==> src/rtl/game_pkg.sv <==
// Shared game definitions: state encodings and default tuning values.
// The display and text blocks import this package as well.
package game_pkg;

  typedef enum logic [1:0] {
    INTRO_ST    = 2'd0,
    PLAY_ST     = 2'd1,
    GAMEOVER_ST = 2'd2,
    ENDING_ST   = 2'd3
  } game_state_t;

  localparam int DEF_START_LIVES    = 3;
  localparam int DEF_COIN_GOAL      = 10;
  localparam int DEF_TIME_LIMIT     = 99;
  localparam int DEF_FRAMES_PER_SEC = 60;
  localparam int DEF_INVULN_FRAMES  = 120;

endpackage

==> src/rtl/game_sec_timer.sv <==
// Play-time countdown: divides frame ticks into seconds and counts time_left down.
// expire pulses combinationally on the enabled tick that takes time_left from 1 to 0.
module game_sec_timer
  import game_pkg::*;
#(
  parameter int TIME_LIMIT     = DEF_TIME_LIMIT,
  parameter int FRAMES_PER_SEC = DEF_FRAMES_PER_SEC
) (
  input  logic       clk,
  input  logic       rst,
  input  logic       load,
  input  logic       en,
  output logic [6:0] time_left,
  output logic       expire
);

  localparam logic [7:0] FRAME_LAST = 8'(FRAMES_PER_SEC - 1);
  localparam logic [6:0] TIME_INIT  = 7'(TIME_LIMIT);

  logic [7:0] frame_cnt;
  logic       wrap;

  assign wrap   = en && (frame_cnt == FRAME_LAST);
  assign expire = wrap && (time_left == 7'd1);

  always_ff @(posedge clk or posedge rst) begin
    if (rst) begin
      frame_cnt <= 8'd0;
      time_left <= TIME_INIT;
    end else if (load) begin
      frame_cnt <= 8'd0;
      time_left <= TIME_INIT;
    end else if (en) begin
      if (wrap) begin
        frame_cnt <= 8'd0;
        if (time_left != 7'd0) time_left <= time_left - 7'd1;
      end else begin
        frame_cnt <= frame_cnt + 8'd1;
      end
    end
  end

endmodule

==> src/rtl/game_flow_ctrl.sv <==
// Game flow controller: INTRO/PLAY/GAMEOVER/ENDING sequencing with lives, coins,
// play timer and post-hit invulnerability window.
module game_flow_ctrl
  import game_pkg::*;
#(
  parameter int START_LIVES    = DEF_START_LIVES,
  parameter int COIN_GOAL      = DEF_COIN_GOAL,
  parameter int TIME_LIMIT     = DEF_TIME_LIMIT,
  parameter int FRAMES_PER_SEC = DEF_FRAMES_PER_SEC,
  parameter int INVULN_FRAMES  = DEF_INVULN_FRAMES
) (
  input  logic       clk,
  input  logic       rst,
  input  logic       frame_tick,
  input  logic       start_pulse,
  input  logic       mario_hit,
  input  logic       reach_coin,
  input  logic       god_mode,
  output logic [1:0] game_st,
  output logic       play_rst,
  output logic [1:0] lives,
  output logic [3:0] coins,
  output logic [6:0] time_left,
  output logic       invuln,
  output logic       blink
);

  localparam logic [1:0] LIVES_INIT  = 2'(START_LIVES);
  localparam logic [4:0] GOAL        = 5'(COIN_GOAL);
  localparam logic [7:0] INVULN_INIT = 8'(INVULN_FRAMES);

  game_state_t state;
  logic [7:0]  inv_cnt;
  logic        coin_prev;
  logic        in_play;
  logic        coin_acc;
  logic        hit_acc;
  logic        goal_hit;
  logic        fatal_hit;
  logic        time_expire;
  logic        timer_load;
  logic        timer_en;

  assign in_play    = (state == PLAY_ST);
  assign coin_acc   = in_play && reach_coin && !coin_prev;
  assign hit_acc    = in_play && mario_hit && !god_mode && (inv_cnt == 8'd0);
  assign goal_hit   = coin_acc && (({1'b0, coins} + 5'd1) == GOAL);
  assign fatal_hit  = hit_acc && (lives == 2'd1);
  assign timer_load = (state == INTRO_ST) && start_pulse;
  assign timer_en   = in_play && frame_tick;

  assign game_st  = state;
  assign play_rst = !in_play;
  assign invuln   = (inv_cnt != 8'd0);
  assign blink    = invuln && inv_cnt[3];

  game_sec_timer #(
    .TIME_LIMIT    (TIME_LIMIT),
    .FRAMES_PER_SEC(FRAMES_PER_SEC)
  ) u_sec_timer (
    .clk      (clk),
    .rst      (rst),
    .load     (timer_load),
    .en       (timer_en),
    .time_left(time_left),
    .expire   (time_expire)
  );

  always_ff @(posedge clk or posedge rst) begin
    if (rst) begin
      state     <= INTRO_ST;
      lives     <= LIVES_INIT;
      coins     <= 4'd0;
      inv_cnt   <= 8'd0;
      coin_prev <= 1'b0;
    end else begin
      coin_prev <= reach_coin;
      // Invulnerability drains on frame ticks; a hit load below overrides this.
      if (frame_tick && inv_cnt != 8'd0) inv_cnt <= inv_cnt - 8'd1;

      case (state)
        INTRO_ST: begin
          if (start_pulse) begin
            state   <= PLAY_ST;
            lives   <= LIVES_INIT;
            coins   <= 4'd0;
            inv_cnt <= 8'd0;
          end
        end
        PLAY_ST: begin
          if (coin_acc && coins != 4'hF) coins <= coins + 4'd1;
          if (hit_acc) begin
            if (lives != 2'd0) lives <= lives - 2'd1;
            inv_cnt <= INVULN_INIT;
          end
          // Reaching the goal wins even when the same cycle also ends the game.
          if (goal_hit)                      state <= ENDING_ST;
          else if (fatal_hit || time_expire) state <= GAMEOVER_ST;
        end
        GAMEOVER_ST, ENDING_ST: begin
          if (start_pulse) state <= INTRO_ST;
        end
        default: state <= INTRO_ST;
      endcase
    end
  end

endmodule
==> config.mk <==
export PLATFORM = ihp-sg13g2
export DESIGN_NAME = game_flow_ctrl
export DESIGN_NICKNAME = d
export VERILOG_FILES = /design/src/rtl/game_pkg.sv /design/src/rtl/game_sec_timer.sv /design/src/rtl/game_flow_ctrl.sv
export SDC_FILE = /design/constraint.sdc
export NUM_CORES = 1
export LEC_CHECK = 0
export BUFFER_PORTS_ARGS = -buffer_cell sg13g2_buf_2
export CORE_AREA = 18 18 96 91
export CTS_BUF_LIST = sg13g2_buf_4
export DETAILED_ROUTE_END_ITERATION = 6
export DIE_AREA = 0 0 114 109
export GPL_ROUTABILITY_DRIVEN = 0
export PLACE_DENSITY = 0.9
export SYNTH_ARGS = -nofsm -noshare
export SYNTH_HDL_FRONTEND = slang
export SYNTH_SLANG_ARGS = --single-unit
==> constraint.sdc <==
create_clock -name clk -period 2.02 [get_ports clk]
set_input_delay 0.101 -clock clk [delete_from_list [all_inputs] [get_ports clk]]
set_output_delay 0.101 -clock clk [all_outputs]
set_load 0.01 [all_outputs]
==> results of run 1 <==
-- stage by stage --
stage	area, um2	setup WS, ns	utilization
after floorplan	3120	0.955	-
after global placement	3350	0.804	0.601
after detailed placement	3350	0.794	0.601
after CTS	3500	0.781	0.627
after global routing	3500	0.655	0.627
final	3500	0.772	0.627
-- where the power goes --
group          total, W  internal, W  switching [W]
Sequential      0.00108      0.00101      0.0000788
Combinational  0.000308     0.000134       0.000173
Clock          0.000310     0.000163       0.000147
-- worst min-delay path, stage by stage --
cell and delay [ns]:
buf_2 0.08, nand2_1 0.04, a22oi_1 0.06
-- routing by layer --
layer,up-vias,GRT usage,wire (um)
Metal2,689,0.178,3210
Metal1,777,-,-
Metal4,0,0.00111,255
Metal3,52,0.109,2360
Metal5,-,0,0
-- cell type report --
type	instances	area share
Multi-Input combinational cell	140	0.410
Sequential cell	32	0.448
Timing Repair Buffer	32	0.0813
Inverter	15	0.0233
Clock buffer	9	0.0373
-- flip-flops by register name, summed over array words and instances (netlist names) --
name,cells
coin_prev,1
coins,4
inv_cnt,8
u_sec_timer.time_left,7
u_sec_timer.frame_cnt,8
lives,2
game_st,2
-- synth_stat cells --
master,number
a21o_1,1
a21oi_1,17
a221oi_1,1
a22oi_1,4
and2_1,5
and3_1,1
and4_1,5
buf_1,3
buf_4,1
dfrbpq_1,32
inv_1,15
mux2_1,2
nand2_1,14
nand2b_1,6
nand3_1,8
nand3b_1,5
nand4_1,5
nor2_1,15
nor2b_1,6
nor3_1,8
nor3_2,1
nor4_1,3
nor4_2,3
o21ai_1,14
or2_1,1
or3_1,3
or4_1,3
xnor2_1,3
xor2_1,6
-- cells by family (layout without fill, tap and decap cells) --
group / after synthesis / in the layout / synth area share
AO/OA/AOI/OAI: 37 / 37 / 0.113
XOR/XNOR: 9 / 9 / 0.0418
flip-flops: 32 / 32 / 0.502
buffers and inverters: 19 / 56 / 0.0378
multiplexers: 2 / 2 / 0.0116
AND/OR/NAND/NOR: 92 / 92 / 0.294
-- worst max path at each step --
| stage | endpoint | from |
|---|---|---|
| after floorplan | u_sec_timer.time_left[4] | u_sec_timer.frame_cnt[3] |
| after CTS | u_sec_timer.time_left[3] | u_sec_timer.frame_cnt[3] |
| after global placement | coins[1] | game_st[0] |
| after global routing | coins[2] | game_st[0] |
| after detailed placement | u_sec_timer.time_left[3] | u_sec_timer.frame_cnt[3] |
| final | u_sec_timer.time_left[3] | u_sec_timer.frame_cnt[3] |
==> flow_summary.json, run 1 <==
{
  "drc": 0,
  "ys_types": 29,
  "nWellTaps": 0,
  "netlist_top_cells_area": "dfrbpq_1 (50%), a21oi_1 (4.9%), o21ai_1 (4.1%), nor2_1 (3.5%), nand2_1 (3.3%)",
  "grt_start_max_net_pins": 9,
  "postCtsHoldBufs": 1,
  "path_delay_family": "simple AND/OR/NAND/NOR gates",
  "layout_min_cycle_time_ns": 1.25,
  "p_leak_nw": 143,
  "grt_pass1_wl_mm": 9.72,
  "detail_route.first_pass.iterations": 4,
  "clk_latency_ns": 0.22,
  "worstPathMaxFanout": 7,
  "fin_crit_sh": 0.618,
  "dp_hpwl_mm": 4.31,
  "synth_area_um2": 3120,
  "avgSynthCellArea_um2": 16.3,
  "finalPower_w": 0.00170,
  "setup_viol": 0,
  "num_vias": 1518,
  "io_buffers": 24,
  "min_from": "start_pulse",
  "clockBufferDepth": 2,
  "hold_ws_ns": 0.0905,
  "end_kind": "flop",
  "syn_to_final_growth_pct": 12.1,
  "wire_per_inst_um": 25.6,
  "r2r_cells": 4,
  "stdcell_count": 228,
  "cp.depth": 4,
  "irDropWorstVdd_v": 0.00281,
  "syn_inst": 191,
  "slew_violations": 0,
  "cap_viol_max_count": 0,
  "synth_seq_cells": 32,
  "htreeDepth": 3,
  "drive_above_1_share": 0.162,
  "multi_input_area_um2": 1440,
  "status": "complete, no violations",
  "critPathMaxStageDelay_ns": 0.36,
  "root_buffer": "buf_4",
  "diodes": 0,
  "final_cell_mix": "dfrbpq_1 (32), buf_2 (24), a21oi_1 (17)",
  "coreArea_um2": 5580,
  "synth_area_leader_cell": "dfrbpq_1",
  "max_freq_ghz": 0.802,
  "startpoint_type": "flop",
  "die_area_um2": 12400,
  "powerDensity_nw_per_um2": 486,
  "slowest_stage": "or4_1",
  "cts_resized": 0,
  "fillCellCount": 297,
  "synth_top_cell_area_share": 0.502,
  "cts_tree": "built",
  "via_per_inst": 6.66,
  "relSlewSlack": 0.869,
  "fin_nets": 237,
  "ys_warn_count": 1,
  "layout.area.seq_um2": 1570,
  "die_w_um": 114,
  "critPathRequiredTime_ns": 2.11,
  "clk_pin_slew_worst_paths_ns": 0.04,
  "timing.rr.start": "u_sec_timer.frame_cnt[3]",
  "start_util": 0.559,
  "crit_arrival_ns": 1.34,
  "cts_sinks": 32,
  "whs_endpoint": "game_st[0]",
  "tightest_slew_ns": 0.329,
  "r2r_end": "u_sec_timer.time_left[3]",
  "fin_skew_ns": 0.00238,
  "grt_pass1_vias": 1568,
  "final-hold-violation-count": 0,
  "synth.net_count": 198,
  "num_rows": 19,
  "hp-class": "in2reg",
  "post-cts-setup-buffers": 0,
  "yosysSeqAreaShare": 0.502,
  "hold-path-cell-count": 3,
  "routed_wl_mm": 5.83,
  "worstPathCellList": "nand3_1 > or4_1 > or4_1 > a21oi_1",
  "drv_fanout": 0,
  "antenna_left": 0,
  "grt_usage": 0.0702,
  "num_io_pins": 25,
  "path_buf_inv": 0,
  "cpMostUsedCell": "or4_1",
  "cts_buffers": 9,
  "antenna_found_initial": 0,
  "grt_overflow": 0,
  "drtIter0Drc": 100,
  "die_h_um": 109,
  "worstSetupPathType": "reg2reg",
  "rsz0062_at_grt": "no",
  "rrSetupSlack_ns": 0.77,
  "place_inst": 218,
  "setup_tns_ns": 0,
  "mostFrequentLayoutCell": "dfrbpq_1"
}
No activity file was read; power rests on OpenSTA's default activity.
==> run 2: changes to the inputs <==
--- a/config.mk
+++ b/config.mk
@@ -6,12 +6,12 @@
 export NUM_CORES = 1
 export LEC_CHECK = 0
 export BUFFER_PORTS_ARGS = -buffer_cell sg13g2_buf_2
-export CORE_AREA = 18 18 96 91
+export CORE_AREA = 18 18 96 92
 export CTS_BUF_LIST = sg13g2_buf_4
 export DETAILED_ROUTE_END_ITERATION = 6
-export DIE_AREA = 0 0 114 109
+export DIE_AREA = 0 0 114 110
 export GPL_ROUTABILITY_DRIVEN = 0
-export PLACE_DENSITY = 0.9
+export PLACE_DENSITY = 0.89
 export SYNTH_ARGS = -nofsm -noshare
 export SYNTH_HDL_FRONTEND = slang
 export SYNTH_SLANG_ARGS = --single-unit
==> constraint.sdc (replaced) <==
create_clock -name clk -period 1.3 [get_ports clk]
set_input_delay 0.065 -clock clk [delete_from_list [all_inputs] [get_ports clk]]
set_output_delay 0.065 -clock clk [all_outputs]
set_load 0.01 [all_outputs]
==> run 2 against run 1 <==
  * Final cell count is 0.88% higher
  * Sequential power is 56% higher
  * Worst setup slack worse by 0.64 ns
  * Final area grew 0.57%
  * Non-clock buffer count rose by 2
  * Clock-buffer cell count unchanged
  * Clock power is 55% higher
  * Clock skew up 0.0014 ns
  * Total power is 54% higher
  * Die area rose by 0.92%
  * Fmax increased by 7.3%
  * Critical endpoint unchanged
==> flow_summary.json, run 2 (synthesis results as in run 1) <==
{
  "hp-class": "in2reg",
  "grt_start_max_net_pins": 9,
  "status": "complete, no violations",
  "die_area_um2": 12500,
  "end_kind": "flop",
  "clk_latency_ns": 0.21,
  "irDropWorstVdd_v": 0.00587,
  "hold_ws_ns": 0.0601,
  "syn_to_final_growth_pct": 12.8,
  "grt_usage": 0.0631,
  "drtIter0Drc": 125,
  "final-hold-violation-count": 0,
  "rsz0062_at_grt": "no",
  "multi_input_area_um2": 1440,
  "die_w_um": 114,
  "min_from": "start_pulse",
  "antenna_left": 0,
  "critPathRequiredTime_ns": 1.39,
  "worstPathMaxFanout": 7,
  "top_regs": "inv_cnt x8, u_sec_timer.frame_cnt x8, u_sec_timer.time_left x7",
  "num_io_pins": 25,
  "cap_viol_max_count": 0,
  "die_h_um": 110,
  "setup_tns_ns": 0,
  "powerDensity_nw_per_um2": 744,
  "detail_route.first_pass.iterations": 4,
  "drive_above_1_share": 0.174,
  "num_vias": 1499,
  "startpoint_type": "flop",
  "max_freq_ghz": 0.860,
  "grt_pass1_vias": 1542,
  "io_buffers": 24,
  "dr_wl_metal3_mm": 2.35,
  "final_cell_mix": "dfrbpq_1 (32), buf_2 (27), a21oi_1 (17)",
  "p_leak_nw": 145,
  "clk_pin_slew_worst_paths_ns": 0.04,
  "coreArea_um2": 5580,
  "grt_pass1_wl_mm": 8.88,
  "setup_viol": 0,
  "start_util": 0.559,
  "cts_buffers": 9,
  "routed_wl_mm": 5.30,
  "clockBufferDepth": 2,
  "drc": 0,
  "htreeDepth": 3,
  "root_buffer": "buf_4",
  "antenna_found_initial": 0,
  "fillCellCount": 290,
  "wl_metal4_um": 142,
  "via_per_inst": 6.52,
  "wl_metal2_mm": 2.81,
  "timing.rr.start": "game_st[0]",
  "cp-startpoint": "game_st[0]",
  "layout.area.seq_um2": 1570,
  "crit_arrival_ns": 1.25,
  "cts_resized": 0,
  "drv_fanout": 0,
  "cts_tree": "built",
  "fin_crit_sh": 0.895,
  "cts_sinks": 32,
  "dp_hpwl_mm": 3.99,
  "tightest_slew_ns": 0.325,
  "slew_violations": 0,
  "nWellTaps": 0,
  "relSlewSlack": 0.870,
  "layout_min_cycle_time_ns": 1.16,
  "grt_overflow": 0,
  "diodes": 0,
  "fin_skew_ns": 0.00376,
  "num_rows": 19,
  "fin_nets": 239,
  "wire_per_inst_um": 23.0,
  "mostFrequentLayoutCell": "dfrbpq_1",
  "worstSetupPathType": "reg2reg"
}
run 2: worst max-delay path: stages (launching register included):
cell,delay [ns]
dfrbpq_1,0.23
nand3b_1,0.20
or4_1,0.31
or4_1,0.23
a21oi_1,0.06
run 2: path summary, 6_finish.rpt:
kind | to | slack [ns] | cells past startpoint
min in group asynchronous | coins[2] | 0.17 | 2
worst max-delay path | u_sec_timer.time_left[3] | 0.14 | 4
worst max register to register | u_sec_timer.time_left[3] | 0.14 | 4
max in group asynchronous | game_st[1] | 0.74 | 4
worst min register to register | inv_cnt[7] | 0.30 | 1
worst min-delay path | game_st[0] | 0.06 | 3
run 2: area by class of cell:
type / count / area share
clock buffers: 9 / 0.0371
flip-flops and latches: 32 / 0.445
repair buffers: 34 / 0.0866
inverters: 15 / 0.0232
multi-input cells: 140 / 0.408
run 2: repair_timing:
item	4_1_cts	5_1_grt
hold buffers	1	0
endpoints found under the hold margin	1	0
setup buffers	0	0
run 2: through the flow:
step / instances / utilization / setup WS [ns] / cell area [um2] / power, W
after global placement: 220 / 0.604 / 0.203 / 3370 / 0.00214
after CTS: 230 / 0.631 / 0.144 / 3520 / 0.00262
final: 230 / 0.631 / 0.137 / 3520 / 0.00262
after detailed placement: 220 / 0.604 / 0.156 / 3370 / 0.00215
after floorplan: 191 / - / 0.235 / 3120 / 0.00200
after global routing: 230 / 0.631 / 0.0462 / 3520 / 0.00273
run 2: where the power goes:
part | switching, W | internal (W)
combinational | 0.000250 | 0.000210
clock | 0.000226 | 0.000253
sequential | 0.000117 | 0.00156
total | 0.000594 | 0.00203
run 2: per-layer routing:
layer / GRT usage / vias to the layer above / share of wire
Metal5: 0 / - / 0
Metal4: 0 / 0 / 0.027
Metal3: 0.102 / 35 / 0.44
Metal2: 0.156 / 680 / 0.53
Metal1: - / 784 / -
==> run 3: changes to the inputs <==
--- a/config.mk
+++ b/config.mk
@@ -6,12 +6,11 @@
 export NUM_CORES = 1
 export LEC_CHECK = 0
 export BUFFER_PORTS_ARGS = -buffer_cell sg13g2_buf_2
-export CORE_AREA = 18 18 96 92
+export CORE_AREA = 18 18 137 129
 export CTS_BUF_LIST = sg13g2_buf_4
 export DETAILED_ROUTE_END_ITERATION = 6
-export DIE_AREA = 0 0 114 110
-export GPL_ROUTABILITY_DRIVEN = 0
-export PLACE_DENSITY = 0.89
+export DIE_AREA = 0 0 155 147
+export PLACE_DENSITY = 0.49
 export SYNTH_ARGS = -nofsm -noshare
 export SYNTH_HDL_FRONTEND = slang
 export SYNTH_SLANG_ARGS = --single-unit
==> run 3 against run 2 <==
  * Die area grew 82%
  * Sequential power is essentially flat
  * Sequential share of layout area shrank 0.50 points
  * Clock skew grew 0.0010 ns
  * Fmax grew 0.30%
  * Sequential cell count is the same
  * Final cell count grew 2.6%
  * Critical path depth is the same
  * Worst hold slack lost 0.0042 ns
  * Worst setup slack gained 0.0035 ns
  * Utilization shrank 36 points
  * Combinational power grew 4%
  * Critical path type unchanged
  * Critical endpoint unchanged
  * Largest power group unchanged
==> flow_summary.json, run 3 (synthesis results as in run 1) <==
{
  "syn_to_final_growth_pct": 14.1,
  "finalPower_w": 0.00264,
  "htreeDepth": 3,
  "drc": 0,
  "drive_above_1_share": 0.161,
  "diodes": 0,
  "p_leak_nw": 598,
  "detail_route.first_pass.iterations": 4,
  "hp-class": "in2reg",
  "top_regs": "inv_cnt x8, u_sec_timer.frame_cnt x8, u_sec_timer.time_left x7",
  "powerDensity_nw_per_um2": 742,
  "fin_crit_sh": 0.892,
  "cts_buffers": 9,
  "layout_min_cycle_time_ns": 1.16,
  "drv_fanout": 0,
  "dp_hpwl_mm": 4.59,
  "die_h_um": 147,
  "start_util": 0.240,
  "num_io_pins": 25,
  "drtIter0Drc": 110,
  "grt_start_max_net_pins": 9,
  "nWellTaps": 0,
  "worstSetupPathType": "reg2reg",
  "io_buffers": 24,
  "fin_nets": 245,
  "worstPathMaxFanout": 7,
  "grt_overflow": 0,
  "gp_congestion": 0.472,
  "tightest_slew_ns": 0.327,
  "die_area_um2": 22800,
  "clk_pin_slew_worst_paths_ns": 0.04,
  "clk_latency_ns": 0.22,
  "multi_input_area_um2": 1440,
  "coreArea_um2": 13000,
  "grt_pass1_wl_mm": 9.66,
  "layout.area.seq_um2": 1570,
  "wire_per_inst_um": 25.4,
  "max_freq_ghz": 0.862,
  "critPathRequiredTime_ns": 1.40,
  "num_vias": 1474,
  "mostFrequentLayoutCell": "dfrbpq_1",
  "via_per_inst": 6.25,
  "die_w_um": 155,
  "slew_violations": 0,
  "cap_viol_max_count": 0,
  "grt_usage": 0.0385,
  "setup_tns_ns": 0,
  "rsz0062_at_grt": "no",
  "cts_sinks": 32,
  "final_cell_mix": "dfrbpq_1 (32), buf_2 (25), a21oi_1 (17)",
  "setup_viol": 0,
  "place_inst": 223,
  "stdcell_count": 236,
  "antenna_found_initial": 0,
  "fin_skew_ns": 0.00478,
  "clockBufferDepth": 2,
  "fillCellCount": 902,
  "status": "complete, no violations",
  "cts_resized": 0,
  "end_kind": "flop",
  "antenna_left": 0,
  "routed_wl_mm": 5.99,
  "irDropWorstVdd_v": 0.00693,
  "startpoint_type": "flop",
  "grt_pass1_vias": 1546,
  "final-hold-violation-count": 0,
  "root_buffer": "buf_4",
  "relSlewSlack": 0.870,
  "num_rows": 29,
  "cts_tree": "built",
  "crit_arrival_ns": 1.26
}
run 3: cell types whose count changed in the layout (fill, tap and decap cells not counted), sizes merged:
cell | before | now
buf | 42 | 48
run 3: cell type report:
cell class	count	area share
timing repair buffer	40	0.0968
clock buffer	9	0.0367
inverter	15	0.0229
sequential	32	0.440
multi-input combinational	140	0.403
run 3: metrics by stage:
stage | cell area (um2) | util | hold slack, ns | setup slack [ns]
6_report | 3560 | 0.274 | 0.0559 | 0.140
4_1_cts | 3540 | 0.272 | 0.0486 | 0.103
3_5_place_dp | 3390 | 0.261 | 0.167 | 0.128
2_1_floorplan | 3120 | - | 0.0972 | 0.235
5_1_grt | 3560 | 0.274 | 0.0690 | 0.0513
3_3_place_gp | 3390 | 0.261 | 0.166 | 0.132
run 3: worst paths after layout:
| path | from | to | slack, ns | cells past startpoint |
|---|---|---|---|---|
| setup / recovery | game_st[0] | u_sec_timer.time_left[3] | 0.14 | 4 |
| setup reg to reg | game_st[0] | u_sec_timer.time_left[3] | 0.14 | 4 |
| hold reg to reg | inv_cnt[7] | inv_cnt[7] | 0.29 | 1 |
| max in group asynchronous | rst | inv_cnt[0] | 0.86 | 3 |
| hold / removal | start_pulse | game_st[0] | 0.06 | 3 |
| min in group asynchronous | rst | lives[1] | 0.14 | 2 |
run 3: per-layer routing:
metal	routed length [um]	part of all wire	track usage
Metal3	2670	0.45	0.0641
Metal5	0	0	0
Metal4	184	0.031	0.00403
Metal2	3130	0.52	0.0890
run 3: critical path, stage by stage, from the launching register on:
cell	delay, ns
dfrbpq_1	0.24
nand3b_1	0.19
or4_1	0.30
or4_1	0.23
a21oi_1	0.07
run 3: timing repair:
| item | 4_1_cts | 5_1_grt |
|---|---|---|
| setup buffers | 0 | 3 |
| hold buffers | 1 | 0 |
| setup endpoints to repair | 0 | 1 |
| endpoints found under the hold margin | 1 | 0 |
run 3: power breakdown:
group          internal [W]  switching (W)
Sequential          0.00156       0.000116
Combinational      0.000219       0.000260
Clock              0.000253       0.000230
